File: src/rtl/trdb_pkg.sv
`default_nettype none
// +--------------------------------------------------------------------------+
// | trdb_pkg: packet format encodings and scheduler types for the trace      |
// | encoder packet path.                                   Revision: 1.0     |
// +--------------------------------------------------------------------------+
package trdb_pkg;

   typedef enum logic [1:0] {
      F_OPT_EXT    = 2'd0,
      F_DIFF_DELTA = 2'd1,
      F_ADDR_ONLY  = 2'd2,
      F_SYNC       = 2'd3
   } trdb_format_e;

   typedef enum logic [1:0] {
      SF_START   = 2'd0,
      SF_TRAP    = 2'd1,
      SF_CONTEXT = 2'd2,
      SF_SUPPORT = 2'd3
   } trdb_f_sync_subformat_e;

   typedef enum logic [1:0] {
      IDLE  = 2'd0,
      ISSUE = 2'd1,
      FLUSH = 2'd2
   } trdb_sched_state_e;

   localparam int unsigned RESYNC_MAX_DEFAULT = 256;

   // Pending-flag bit positions; a higher index means a higher priority.
   localparam int unsigned NUM_REQ     = 5;
   localparam int unsigned REQ_SUPPORT = 4;
   localparam int unsigned REQ_TRAP    = 3;
   localparam int unsigned REQ_START   = 2;
   localparam int unsigned REQ_CONTEXT = 1;
   localparam int unsigned REQ_ADDR    = 0;

   function automatic logic [3:0] encode_packet(input logic [NUM_REQ-1:0] grant,
                                                input logic               delta);
      trdb_format_e           fmt;
      trdb_f_sync_subformat_e sub;
      fmt = F_SYNC;
      sub = SF_START;
      if (grant[REQ_SUPPORT]) begin
         sub = SF_SUPPORT;
      end else if (grant[REQ_TRAP]) begin
         sub = SF_TRAP;
      end else if (grant[REQ_CONTEXT]) begin
         sub = SF_CONTEXT;
      end else if (grant[REQ_ADDR]) begin
         fmt = delta ? F_DIFF_DELTA : F_ADDR_ONLY;
      end
      return {fmt, sub};
   endfunction

endpackage
`default_nettype wire

File: src/rtl/trdb_prio_picker.sv
`default_nettype none
// +--------------------------------------------------------------------------+
// | trdb_prio_picker: fixed-priority one-hot select of pending requests.     |
// |                                                        Revision: 1.0     |
// +--------------------------------------------------------------------------+
module trdb_prio_picker
   import trdb_pkg::*;
(
   input  logic [NUM_REQ-1:0] pending,
   output logic [NUM_REQ-1:0] grant
);

   // Scanning upward lets the highest set index overwrite any lower one.
   always_comb begin
      grant = '0;
      for (int i = 0; i < NUM_REQ; i++) begin
         if (pending[i]) begin
            grant    = '0;
            grant[i] = 1'b1;
         end
      end
   end

endmodule
`default_nettype wire

File: src/rtl/trdb_packet_scheduler.sv
`default_nettype none
// +--------------------------------------------------------------------------+
// | trdb_packet_scheduler: holds packet requests, issues one per handshake   |
// | by fixed priority. Option macro: TRDB_PERIODIC_RESYNC_EN. Revision: 1.0  |
// +--------------------------------------------------------------------------+
module trdb_packet_scheduler
   import trdb_pkg::*;
#(
   parameter int unsigned RESYNC_MAX = RESYNC_MAX_DEFAULT
) (
   input  logic       clk_i,
   input  logic       rst_ni,
   input  logic       enable_i,
   input  logic       delta_address_i,
   input  logic       req_support_i,
   input  logic       req_trap_i,
   input  logic       req_start_i,
   input  logic       req_context_i,
   input  logic       req_addr_i,
   input  logic       ready_i,
   output logic       valid_o,
   output logic [1:0] packet_format_o,
   output logic [1:0] packet_subformat_o,
   output logic       branch_map_flush_o,
   output logic       req_merged_o,
   output logic       busy_o
);

   trdb_sched_state_e  state;
   logic               enable_q;
   logic [NUM_REQ-1:0] pending;
   logic [NUM_REQ-1:0] pending_next;
   logic [NUM_REQ-1:0] req_vec;
   logic [NUM_REQ-1:0] grant;
   logic [NUM_REQ-1:0] sel;
   logic [NUM_REQ-1:0] clr;
   logic [NUM_REQ-1:0] auto_set;
   logic               enable_rise;
   logic               handshake;
   logic               resync_set;
   logic               merge_next;

   if (RESYNC_MAX < 1) begin : g_resync_max_check
      $error("RESYNC_MAX must be at least 1");
   end

   assign req_vec     = {req_support_i, req_trap_i, req_start_i, req_context_i, req_addr_i};
   assign enable_rise = enable_i & ~enable_q;
   assign handshake   = (state == ISSUE) & ready_i;
   assign clr         = handshake ? sel : '0;

   trdb_prio_picker u_picker (
      .pending (pending),
      .grant   (grant)
   );

`ifdef TRDB_PERIODIC_RESYNC_EN
   localparam int unsigned CNT_W = $clog2(RESYNC_MAX + 1);
   logic [CNT_W-1:0] resync_cnt;

   assign resync_set = (resync_cnt == CNT_W'(RESYNC_MAX));

   // Holding while a start is already pending keeps the count from passing RESYNC_MAX.
   always_ff @(posedge clk_i or negedge rst_ni) begin
      if (!rst_ni) begin
         resync_cnt <= '0;
      end else if (enable_rise || resync_set) begin
         resync_cnt <= '0;
      end else if (handshake) begin
         if (sel[REQ_START]) begin
            resync_cnt <= '0;
         end else if (!pending[REQ_START]) begin
            resync_cnt <= resync_cnt + CNT_W'(1);
         end
      end
   end
`else
   assign resync_set = 1'b0;
`endif

   always_comb begin
      auto_set              = '0;
      auto_set[REQ_SUPPORT] = enable_rise;
      auto_set[REQ_START]   = enable_rise | resync_set;
   end

   // A flag being retired this cycle is not a merge target: a same-cycle request is new work.
   assign pending_next = enable_i ? ((pending & ~clr) | req_vec | auto_set) : '0;
   assign merge_next   = enable_i & (|(req_vec & pending & ~clr));
   assign busy_o       = (state != IDLE) | (|pending);

   always_ff @(posedge clk_i or negedge rst_ni) begin
      if (!rst_ni) begin
         enable_q     <= 1'b0;
         pending      <= '0;
         req_merged_o <= 1'b0;
      end else begin
         enable_q     <= enable_i;
         pending      <= pending_next;
         req_merged_o <= merge_next;
      end
   end

   always_ff @(posedge clk_i or negedge rst_ni) begin
      if (!rst_ni) begin
         state              <= IDLE;
         sel                <= '0;
         valid_o            <= 1'b0;
         packet_format_o    <= F_OPT_EXT;
         packet_subformat_o <= SF_START;
         branch_map_flush_o <= 1'b0;
      end else begin
         branch_map_flush_o <= 1'b0;
         case (state)
            IDLE: begin
               if (enable_i && (|pending)) begin
                  sel                                   <= grant;
                  {packet_format_o, packet_subformat_o} <= encode_packet(grant, delta_address_i);
                  valid_o                               <= 1'b1;
                  state                                 <= ISSUE;
               end
            end
            ISSUE: begin
               if (ready_i) begin
                  valid_o            <= 1'b0;
                  branch_map_flush_o <= 1'b1;
                  state              <= FLUSH;
               end
            end
            FLUSH: begin
               state <= IDLE;
            end
            default: begin
               state   <= IDLE;
               valid_o <= 1'b0;
            end
         endcase
      end
   end

endmodule
`default_nettype wire

File: config.mk
export PLATFORM = asap7
export DESIGN_NAME = trdb_packet_scheduler
export DESIGN_NICKNAME = d
export VERILOG_FILES = /design/src/rtl/trdb_pkg.sv /design/src/rtl/trdb_prio_picker.sv /design/src/rtl/trdb_packet_scheduler.sv
export SDC_FILE = /design/constraint.sdc
export NUM_CORES = 1
export LEC_CHECK = 0
export BUFFER_PORTS_ARGS = -buffer_cell BUFx4_ASAP7_75t_R
export CAP_MARGIN = 10
export CORE_AREA = 2.5 2.5 7.9 8.1
export CORNER = BC
export CTS_BUF_LIST = BUFx8_ASAP7_75t_R
export CTS_CLUSTER_DIAMETER = 25
export DETAILED_ROUTE_END_ITERATION = 16
export DIE_AREA = 0 0 10.4 10.6
export GPL_TIMING_DRIVEN = 1
export PLACE_DENSITY = 0.75
export SLEW_MARGIN = 25
export SYNTH_ARGS = -nofsm -noshare
export SYNTH_HDL_FRONTEND = slang
export SYNTH_SLANG_ARGS = --single-unit
File: constraint.sdc
# times in ps, capacitances in fF
create_clock -name clk_i -period 170 [get_ports clk_i]
set_clock_uncertainty 20 [all_clocks]
set_input_delay 8.5 -clock clk_i [delete_from_list [all_inputs] [get_ports clk_i]]
set_output_delay 8.5 -clock clk_i [all_outputs]
set_load 2 [all_outputs]
==> flow_metrics.tcl, run 1 <==
set metrics [dict create \
    remaining_drc_errors 0 \
    r2r_setup_slack_ps -7 \
    critical-path-slowest-cell "DFFASRHQNx1_ASAP7_75t_R" \
    die-height_um 10.6 \
    pin_count_of_the_biggest_net_entering_global_routing 21 \
    placementRows 20 \
    async_flop_share_pct 100 \
    grt_overflow 0 \
    max_cap_violations 0 \
    fillers 142 \
    crit_path_max_fanout 2 \
    post_synth_xor_area_fraction_pct 0 \
    firstDrtPassIters 4 \
    synthTopCellsByCount "DFFASRHQNx1_ASAP7_75t_R, INVx1_ASAP7_75t_R, AO21x1_ASAP7_75t_R" \
    p_leak_nw 11.3 \
    fp.coreArea_um2 28.9 \
    list_of_cells_traversed_by_the_critical_path "AND4x2 -> BUFx6f -> AND4x2 -> INVx2 -> BUFx6f" \
    synth_flop_cell "DFFASRHQNx1_ASAP7_75t_R" \
    cts_inserted_buffers 3 \
    syn_to_layout_area_delta_pct 51.7 \
    clockBufferDepth 2 \
    crit-reg2reg-capture "sel[2]$_DFFE_PN0P_" \
    postRouteWirelength_um 337 \
    routedLengthm2_um 96 \
    unrepaired_setup_endpoints_after_global_routing "yes" \
    io_pins 18 \
    worst-endpoint-arrival_ps 164 \
    main_combinational_cell_family_by_area_after_synthesis "compound AO/OA/AOI/OAI gates" \
    place.port_buffers 17 \
    floorplan.initialDensity_pct 48.5 \
    tritoncts "built" \
    antennaDiodeCount 0 \
    timing.critical_path.to_type "primary output" \
    violations_in_the_final_reports "setup timing" \
    m4_usage_pct 1.54 \
    worstHoldPathType "input port to async pin" \
    routed-wl-m3_um 179 \
    worstSkewPairLatency_ps 34 \
    critPathRequiredTime_ps 142 \
    yosysMostFrequentCell "DFFASRHQNx1_ASAP7_75t_R" \
    clk_slew_on_worst_s_h_paths_ps 11 \
    seq_area_frac_synth_pct 54.2 \
    finalWorstPathRequiredPeriod_ps 193 \
    cts_sinks 20 \
    mappedNetlistArea_um2 14.0 \
    layout_worst_path_cycle_share_pct 113 \
    tightestPinTransition_ps 64.7 \
    synth-compound-area-share_pct 18.9 \
    detail_route.vias_per_cell 5.63 \
    post_synth_num_cell_types 26 \
    synth_area_leaders "DFFASRHQNx1_ASAP7_75t_R, INVx1_ASAP7_75t_R, AO21x1_ASAP7_75t_R" \
    run_status "complete, but fails checks" \
    drive_gt1_share_pct 48.8 \
    vias 1137 \
    gr-usage-m3_pct 8.29 \
    cts.root.buffer_cell "BUFx8_ASAP7_75t_R" \
    pwr_density_cell_nw_per_um2 29500 \
    yosys_warnings 1 \
    slew_violations 0 \
    final_nets 173 \
    grt.total_usage_pct 3.90 \
    area_share_of_fa_ha_maj_cells_after_synthesis_pct 0 \
    timing_worst_setup_path_type "flip-flop to primary output" \
    detail_route.wl_per_cell_um 1.67 \
    worstSetupStartpoint "pending[4]$_DFF_PN0_" \
    dp_worst_setup_slack_ps -4.61 \
    drtIter0Drc 21 \
    busiest_layer "M3" \
    final-setup-viol-count 8 \
    m4_wirelength_um 38 \
    via_count_of_the_first_global_routing_pass 1116 \
    dpl-instance-area_um2 18.3 \
    type_of_element_launching_the_critical_path "flip-flop" \
    first_pass_grt_wire_length_um 550 \
    ant_nets 0 \
    fp.dieW_um 10.4 \
    synth_area_per_cell_um2 0.154 \
    rr_startpoint "pending[1]$_DFF_PN0_" \
    synthesis.instances 91 \
    cts.htree.levels 1 \
    grt.m2_usage_pct 6.92 \
    dp_hpwl_um 229 \
    final_cell_area_um2 21.2 \
    dieArea_um2 110 \
    max_clock_freq_mhz 5180 \
    slew_headroom_pct 79.8 \
    synth_largest_type_area_fraction_pct 54.2 \
    cp_slowest_stage_delay_ps 44 \
    routabilityCongestion 0.479 \
    finalCoreUtilization_pct 73.5 \
    post-synth-top-area-cell "DFFASRHQNx1_ASAP7_75t_R" \
    yosys.area_share.simple_pct 17.8 \
    worst_slack_ps -22.9 \
    finalHoldViolCount 0 \
    total_power_consumption_of_the_routed_design_uw 626 \
    irDropWorstVdd_mv 18.8 \
    worstRegToRegCells 6 \
    ys_ff_latch 20 \
]
## power by group
| group | internal (mW) | leakage (nW) | total [mW] | switching, mW |
|---|---|---|---|---|
| registers | 0.205 | 2.32 | 0.231 | 0.0260 |
| logic | 0.125 | 8.38 | 0.231 | 0.105 |
| clock network | 0.106 | 0.609 | 0.164 | 0.0575 |
| total | 0.437 | 11.3 | 0.626 | 0.189 |
## logic make-up after synthesis
group,Yosys count
AND/OR/NAND/NOR,24
AO/OA/AOI/OAI,23
buffers and inverters,23
flip-flops,20
other,1
## metrics by stage
stage | TNS (ps) | hold slack, ps | instances
floorplan | -1.10 | -28.4 | 110
detailed placement | -9.51 | -2.14 | 173
CTS | -54.0 | 0.739 | 200
global route | -89.1 | 1.90 | 202
finish | -59.0 | 1.27 | 202
global placement | -2.94 | -2.14 | 173
## timing repair
action                                 CTS  global route
gates resized for setup                  6             2
setup buffers                            3             2
endpoints found under the hold margin   33             0
setup endpoints to repair                7            11
pin swaps                                4             3
hold buffers                            20             0
## worst max path at each step
stage	slack (ps)	endpoint	cells past startpoint
finish	-23	busy_o	5
global route	-27	busy_o	5
CTS	-23	busy_o	5
detailed placement	-5	packet_subformat_o[0]$_DFFE_PN0P_	4
global placement	-3	packet_subformat_o[0]$_DFFE_PN0P_	4
floorplan	-1	packet_subformat_o[0]$_DFFE_PN0P_	5
## state kept, by name (all words and copies together) (netlist names)
register,count
packet_subformat_o,2
valid_o,1
packet_format_o,2
state,2
pending,5
branch_map_flush_o,1
enable_q,1
sel,5
req_merged_o,1
## critical path: cells and delay by family, from the launching register on
kind / cells / cell delay, ps
simple gates: 2 / 55
buf+inv: 3 / 31
flops: 1 / 44
## cell type report
| cell class | instances | area, µm² | share of cell area, % |
|---|---|---|---|
| Timing Repair Buffer | 51 | 4.64 | 21.8 |
| Tie cell | 20 | 0.875 | 4.12 |
| Multi-Input combinational cell | 47 | 5.32 | 25.1 |
| Clock buffer | 4 | 0.700 | 3.30 |
| Tap cell | 40 | 1.17 | 5.49 |
| Inverter | 20 | 0.948 | 4.46 |
| Sequential cell | 20 | 7.58 | 35.7 |
## cells in the final DEF, fill, tap and decap left out
cell,instances
DFFASRHQNx1_ASAP7_75t_R,20
TIEHIx1_ASAP7_75t_R,20
BUFx2_ASAP7_75t_R,20
INVx1_ASAP7_75t_R,18
BUFx4_ASAP7_75t_R,16
BUFx3_ASAP7_75t_R,11
AO21x1_ASAP7_75t_R,7
OR3x1_ASAP7_75t_R,5
OR4x1_ASAP7_75t_R,4
AND2x2_ASAP7_75t_R,4
OA21x2_ASAP7_75t_R,4
BUFx8_ASAP7_75t_R,4
BUFx6f_ASAP7_75t_R,4
AND4x2_ASAP7_75t_R,3
OR2x2_ASAP7_75t_R,2
AO33x2_ASAP7_75t_R,2
AOI21x1_ASAP7_75t_R,2
OAI21x1_ASAP7_75t_R,2
AOI22x1_ASAP7_75t_R,2
NAND2x1_ASAP7_75t_R,2
INVx5_ASAP7_75t_R,1
OA211x2_ASAP7_75t_R,1
OA31x2_ASAP7_75t_R,1
INVx2_ASAP7_75t_R,1
NAND3x2_ASAP7_75t_R,1
AO21x2_ASAP7_75t_R,1
AND5x2_ASAP7_75t_R,1
AND3x1_ASAP7_75t_R,1
OA22x2_ASAP7_75t_R,1
OR3x2_ASAP7_75t_R,1
## routing by layer
layer / share of wire [%] / vias to the layer above
M1: - / 428
M2: 28 / 605
M3: 53 / 83
M4: 11 / 21
M5: 6.5 / 0
M6: 0 / 0
M7: 0 / -
No activity file was read; power rests on OpenSTA's default activity.
==> inputs of run 2 (changes only) <==
--- a/config.mk
+++ b/config.mk
@@ -5,16 +5,17 @@
 export SDC_FILE = /design/constraint.sdc
 export NUM_CORES = 1
 export LEC_CHECK = 0
-export BUFFER_PORTS_ARGS = -buffer_cell BUFx4_ASAP7_75t_R
 export CAP_MARGIN = 10
-export CORE_AREA = 2.5 2.5 7.9 8.1
+export CORE_AREA = 1 1 6.4 6.6
 export CORNER = BC
 export CTS_BUF_LIST = BUFx8_ASAP7_75t_R
 export CTS_CLUSTER_DIAMETER = 25
 export DETAILED_ROUTE_END_ITERATION = 16
-export DIE_AREA = 0 0 10.4 10.6
+export DIE_AREA = 0 0 7.4 7.6
+export DONT_BUFFER_PORTS = 1
 export GPL_TIMING_DRIVEN = 1
-export PLACE_DENSITY = 0.75
+export HOLD_SLACK_MARGIN = 3.0
+export PLACE_DENSITY = 0.69
 export SLEW_MARGIN = 25
 export SYNTH_ARGS = -nofsm -noshare
 export SYNTH_HDL_FRONTEND = slang
==> run 2 against run 1 <==
Against the previous run: the flow still finishes with violations (setup timing); total power down 5.7%; via count hardly changed; clock-buffer cell count stayed put; global-route usage rose by 2.8 points; combinational power is 16% lower; largest power group unchanged; highest routed layer unchanged.
==> flow_metrics.tcl, run 2 (synthesis results as in run 1) <==
set metrics [dict create \
    run_status "complete, but fails checks" \
    violations_in_the_final_reports "setup timing" \
    grt.total_usage_pct 6.74 \
    cts_inserted_buffers 3 \
    slew_violations 0 \
    footprint_of_the_flip_flops_and_latches_um2 7.58 \
    detail_route.vias_per_cell 5.61 \
    vias 1138 \
    tritoncts "built" \
    tightestPinTransition_ps 63.2 \
    hold_path_startpoint "req_context_i" \
    worstSkewPairLatency_ps 34 \
    antennaDiodeCount 0 \
    mostFrequentLayoutCell "BUFx2_ASAP7_75t_R" \
    finalHoldViolCount 0 \
    max_cap_violations 0 \
    worst_hold_slack_ps 3.54 \
    worst_path_most_repeated_cell "AND4x2_ASAP7_75t_R" \
    worst-endpoint-arrival_ps 154 \
    grt_overflow 0 \
    placementRows 20 \
    critical-path-slowest-cell "DFFASRHQNx1_ASAP7_75t_R" \
    multiInputGateArea_um2 5.32 \
    remaining_drc_errors 0 \
    clockBufferDepth 2 \
    seqPwrFrac_pct 39.1 \
    die-height_um 7.60 \
    timing_worst_setup_path_type "flip-flop to primary output" \
    worst-path-buf-inv 2 \
    layout_common_cells "BUFx2_ASAP7_75t_R, DFFASRHQNx1_ASAP7_75t_R, TIEHIx1_ASAP7_75t_R, INVx1_ASAP7_75t_R, BUFx3_ASAP7_75t_R" \
    irDropWorstVdd_mv 16.1 \
    via_count_of_the_first_global_routing_pass 1088 \
    cts_sinks 20 \
    largest_registers "pending: 5 flops, sel: 5 flops" \
    power.share.clock_pct 27.9 \
    p_leak_nw 10.2 \
    stdcell_count 203 \
    dieArea_um2 56.2 \
    total_switching_power_uw 181 \
    dpl-instance-area_um2 16.6 \
    pwr_density_cell_nw_per_um2 28500 \
    cp_top_family "simple AND/OR/NAND/NOR gates" \
    dp.cells 157 \
    postRouteWirelength_um 295 \
    total_power_consumption_of_the_routed_design_uw 590 \
    final_nets 174 \
    critPathRequiredTime_ps 142 \
    drtIter0Drc 18 \
    io_pins 18 \
    rr_startpoint "pending[1]$_DFF_PN0_" \
    first_pass_grt_wire_length_um 477 \
    list_of_cells_traversed_by_the_critical_path "AND4x2 -> BUFx6f -> AND4x2 -> INVx2" \
    power_report.internal_total_uw 409 \
    cts.htree.levels 1 \
    syn_to_layout_area_delta_pct 47.8 \
    finalWorstPathRequiredPeriod_ps 183 \
    place.port_buffers 0 \
    worstHoldPathType "input port to flip-flop" \
    unrepaired_setup_endpoints_after_global_routing "yes" \
    timing.critical_path.to_type "primary output" \
    firstDrtPassIters 4 \
    drive_gt1_share_pct 49.1 \
    cp_slowest_stage_delay_ps 44 \
    crit_path_max_fanout 2 \
    ant_nets 0 \
    floorplan.initialDensity_pct 48.5 \
    final-setup-viol-count 7 \
    worst_slack_ps -12.6 \
    slew_headroom_pct 80.3 \
    detail_route.wl_per_cell_um 1.45 \
    type_of_element_launching_the_critical_path "flip-flop" \
    dp_hpwl_um 192 \
    switching_share_pct 30.7 \
    pin_count_of_the_biggest_net_entering_global_routing 21 \
    fp.coreArea_um2 28.9 \
    final_cell_area_um2 20.7 \
    fp.dieW_um 7.40 \
    routabilityCongestion 0.501 \
    layout_worst_path_cycle_share_pct 107 \
    clk_slew_on_worst_s_h_paths_ps 12 \
    max_clock_freq_mhz 5480 \
    part_of_the_power_in_combinational_logic_pct 33.0 \
    worstSetupStartpoint "pending[1]$_DFF_PN0_" \
    fillers 129 \
    cts.root.buffer_cell "BUFx8_ASAP7_75t_R" \
]
run 2: timing repair:
| action | CTS | global route |
|---|---|---|
| gates resized for setup | 2 | 3 |
| pin swaps | 2 | 2 |
| setup endpoints to repair | 2 | 15 |
| hold buffers | 38 | 0 |
| hold endpoints to repair | 40 | 0 |
| setup buffers | 2 | 2 |
run 2: worst reg2reg max path: stages, from the launching register on:
cell	delay, ps
DFFASRHQNx1_ASAP7_75t_R	44
AND4x2_ASAP7_75t_R	30
BUFx6f_ASAP7_75t_R	13
BUFx3_ASAP7_75t_R	14
AOI21x1_ASAP7_75t_R	11
BUFx3_ASAP7_75t_R	20
OAI21x1_ASAP7_75t_R	10
run 2: power by group through the flow:
stage	Sequential [mW]	Clock [mW]	Combinational, mW
after global routing	0.233	0.169	0.204
final	0.231	0.165	0.194
after global placement	0.235	0	0.154
after detailed placement	0.235	0	0.155
after CTS	0.232	0.165	0.187
after floorplan	0.233	0	0.131
run 2: per-stage QoR:
step | setup slack (ps) | setup TNS, ps | utilization (%)
2_1_floorplan | -1.10 | -1.10 | -
3_3_place_gp | -0.522 | -0.522 | 57.4
3_5_place_dp | -1.46 | -1.46 | 57.4
4_1_cts | -11.8 | -31.8 | 70.3
5_1_grt | -15.5 | -60.2 | 71.7
6_report | -12.6 | -37.9 | 71.7
run 2: path summary, 6_finish.rpt:
check | slack (ps) | endpoint | cells after the start
hold reg to reg | 19 | packet_format_o[1]$_DFFE_PN0P_ | 1
hold / removal | 4 | pending[1]$_DFF_PN0_ | 5
max in group asynchronous | 108 | packet_format_o[1]$_DFFE_PN0P_ | 5
setup reg to reg | -6 | sel[1]$_DFFE_PN0P_ | 6
min in group asynchronous | 9 | pending[2]$_DFF_PN0_ | 5
setup / recovery | -13 | busy_o | 4
run 2: final cells by class:
class / instances / share of cell area, %
repair buffers: 52 / 20.0
inverters: 20 / 4.37
flip-flops and latches: 20 / 36.6
multi-input cells: 47 / 25.7
tie cells: 20 / 4.23
clock buffers: 4 / 3.38
well taps: 40 / 5.64
run 2: metal layers:
metal	up-vias	wire [µm]	part of all wire, %	global-route usage (%)
M6	0	0	0	0
M2	631	101	34	13.8
M7	-	0	0	0
M3	64	158	54	14.2
M4	13	26	8.8	2.57
M5	0	8	2.7	2.39
M1	430	-	-	-
==> inputs of run 3 (changes only) <==
--- a/config.mk
+++ b/config.mk
@@ -5,17 +5,18 @@
 export SDC_FILE = /design/constraint.sdc
 export NUM_CORES = 1
 export LEC_CHECK = 0
-export CAP_MARGIN = 10
+export BUFFER_PORTS_ARGS = -buffer_cell BUFx4_ASAP7_75t_R
+export CAP_MARGIN = 20
 export CORE_AREA = 1 1 6.4 6.6
 export CORNER = BC
 export CTS_BUF_LIST = BUFx8_ASAP7_75t_R
 export CTS_CLUSTER_DIAMETER = 25
 export DETAILED_ROUTE_END_ITERATION = 16
 export DIE_AREA = 0 0 7.4 7.6
-export DONT_BUFFER_PORTS = 1
 export GPL_TIMING_DRIVEN = 1
 export HOLD_SLACK_MARGIN = 3.0
-export PLACE_DENSITY = 0.69
+export PLACE_DENSITY = 0.75
+export RECOVER_POWER = 100
 export SLEW_MARGIN = 25
 export SYNTH_ARGS = -nofsm -noshare
 export SYNTH_HDL_FRONTEND = slang
==> run 3 against run 2 <==
Against the previous run: the flow still finishes with violations (setup timing); core utilization increased by 1.1 points; clock power decreased by 20%; global-route usage about the same; clock-buffer cell count decreased by 1; worst setup slack got worse by 8.7 ps; non-clock buffer count unchanged; total power decreased by 0.70%; via count decreased by 3.7%; wire length decreased by 4.1%; critical path type unchanged; critical endpoint unchanged.
==> flow_metrics.tcl, run 3 (synthesis results as in run 1) <==
set metrics [dict create \
    placementRows 20 \
    io_pins 18 \
    clockBufferDepth 2 \
    hold_path_startpoint "enable_i" \
    clk_slew_on_worst_s_h_paths_ps 11 \
    finalCoreUtilization_pct 72.7 \
    layout_worst_path_cycle_share_pct 113 \
    antennaDiodeCount 0 \
    remaining_drc_errors 0 \
    max_clock_freq_mhz 5230 \
    run_status "complete, but fails checks" \
    fp.dieW_um 7.40 \
    largest_registers "pending: 5 flops, sel: 5 flops" \
    critPathRequiredTime_ps 142 \
    timing.critical_path.to_type "primary output" \
    timing.hold.worst_endpoint "enable_q$_DFF_PN0_" \
    irDropWorstVdd_mv 17.4 \
    tritoncts "built" \
    crit_path_max_fanout 2 \
    unrepaired_setup_endpoints_after_global_routing "yes" \
    slew_violations 0 \
    timing_worst_setup_path_type "flip-flop to primary output" \
    max_cap_violations 0 \
    first_pass_grt_wire_length_um 469 \
    type_of_element_launching_the_critical_path "flip-flop" \
    worst-endpoint-arrival_ps 163 \
    holdPathStages 4 \
    pwr_density_cell_nw_per_um2 27900 \
    drive_gt1_share_pct 48.1 \
    cts.root.buffer_cell "BUFx8_ASAP7_75t_R" \
    via_count_of_the_first_global_routing_pass 1102 \
    final-setup-viol-count 10 \
    final_nets 174 \
    fp.coreArea_um2 28.9 \
    routabilityCongestion 0.482 \
    cts.htree.levels 1 \
    worstSkewPairLatency_ps 33 \
    rr_startpoint "pending[1]$_DFF_PN0_" \
    vias 1096 \
    drtIter0Drc 26 \
    dieArea_um2 56.2 \
    dp_hpwl_um 202 \
    postRouteWirelength_um 283 \
    cts_sinks 20 \
    p_leak_nw 11.1 \
    fillers 144 \
    worstRegToRegCells 7 \
    finalHoldViolCount 0 \
    firstDrtPassIters 3 \
    pin_count_of_the_biggest_net_entering_global_routing 21 \
    grt.total_usage_pct 6.76 \
    finalWorstPathRequiredPeriod_ps 191 \
    slew_headroom_pct 80.0 \
    ant_nets 0 \
    die-height_um 7.60 \
    final.setup.tns_ps -136 \
    crit-reg2reg-capture "sel[0]$_DFFE_PN0P_" \
    r2r_setup_slack_ps -16 \
    place.port_buffers 17 \
    syn_to_layout_area_delta_pct 50.0 \
    floorplan.initialDensity_pct 48.5 \
    detail_route.vias_per_cell 5.43 \
    worst_slack_ps -21.3 \
    violations_in_the_final_reports "setup timing" \
    layout_common_cells "BUFx2_ASAP7_75t_R, DFFASRHQNx1_ASAP7_75t_R, TIEHIx1_ASAP7_75t_R, INVx1_ASAP7_75t_R, BUFx4_ASAP7_75t_R" \
    detail_route.wl_per_cell_um 1.40 \
    total_power_consumption_of_the_routed_design_uw 586 \
    tightestPinTransition_ps 63.9 \
    worstHoldPathType "input port to flip-flop" \
    grt_overflow 0 \
    cts_inserted_buffers 3 \
    mostFrequentLayoutCell "BUFx2_ASAP7_75t_R" \
    worst_hold_slack_ps 6.15 \
]
[run 3: cell count changes in the layout (fill, tap and decap cells not counted), sizes merged]
cell	change
BUF	-1
[run 3: layer usage]
layer  wire length (µm)  share of wire (%)  vias to the layer above  global-route usage [%]
M7                    0                  0                        -                       0
M6                    0                  0                        0                       0
M5                   12                4.2                        0                    2.77
M4                   21                7.4                       15                    1.79
M3                  150                 53                       60                    14.4
M2                   98                 35                      592                    14.0
M1                    -                  -                      429                       -
[run 3: worst max path at each step]
| stage | start | to | slack [ps] | cells after the start |
|---|---|---|---|---|
| floorplan | pending[4]$_DFF_PN0_ | packet_subformat_o[0]$_DFFE_PN0P_ | -1 | 5 |
| global placement | state[1]$_DFFE_PN0P_ | req_merged_o$_DFF_PN0_ | -2 | 4 |
| detailed placement | state[1]$_DFFE_PN0P_ | req_merged_o$_DFF_PN0_ | -4 | 4 |
| CTS | pending[2]$_DFF_PN0_ | busy_o | -21 | 5 |
| global route | pending[2]$_DFF_PN0_ | busy_o | -25 | 5 |
| finish | pending[1]$_DFF_PN0_ | busy_o | -21 | 5 |
[run 3: repair_timing]
item                                    4_1_cts  5_1_grt
endpoints found under the setup margin        8       12
hold endpoints to repair                     35        0
pin swaps                                     3        3
resized for setup                             6        4
hold buffers                                 23        0
setup buffers                                 4        2
[run 3: metrics by stage]
step | setup slack (ps) | area [µm²] | instances
3_3_place_gp | -1.64 | 18.1 | 171
5_1_grt | -24.6 | 21.0 | 202
3_5_place_dp | -4.35 | 18.1 | 171
2_1_floorplan | -1.10 | 14.8 | 110
4_1_cts | -21.0 | 20.8 | 201
6_report | -21.3 | 21.0 | 202
[run 3: area by class of cell]
class | instances | area, µm² | share of cell area (%)
Inverter | 20 | 0.904 | 4.31
Tie cell | 20 | 0.875 | 4.17
Timing Repair Buffer | 52 | 4.80 | 22.8
Sequential cell | 20 | 7.58 | 36.1
Clock buffer | 3 | 0.525 | 2.50
Multi-Input combinational cell | 47 | 5.15 | 24.5
Tap cell | 40 | 1.17 | 5.56
[run 3: report_power, final]
part | internal [mW] | switching, mW | total [mW]
clock | 0.0801 | 0.0520 | 0.132
combinational | 0.122 | 0.0988 | 0.221
sequential | 0.205 | 0.0274 | 0.233
total | 0.408 | 0.178 | 0.586
[run 3: critical path, cell delays in order, from the launching register on]
cell,delay (ps)
DFFASRHQNx1_ASAP7_75t_R,44
AND4x2_ASAP7_75t_R,30
BUFx6f_ASAP7_75t_R,13
AND4x2_ASAP7_75t_R,24
INVx2_ASAP7_75t_R,6
BUFx6f_ASAP7_75t_R,12
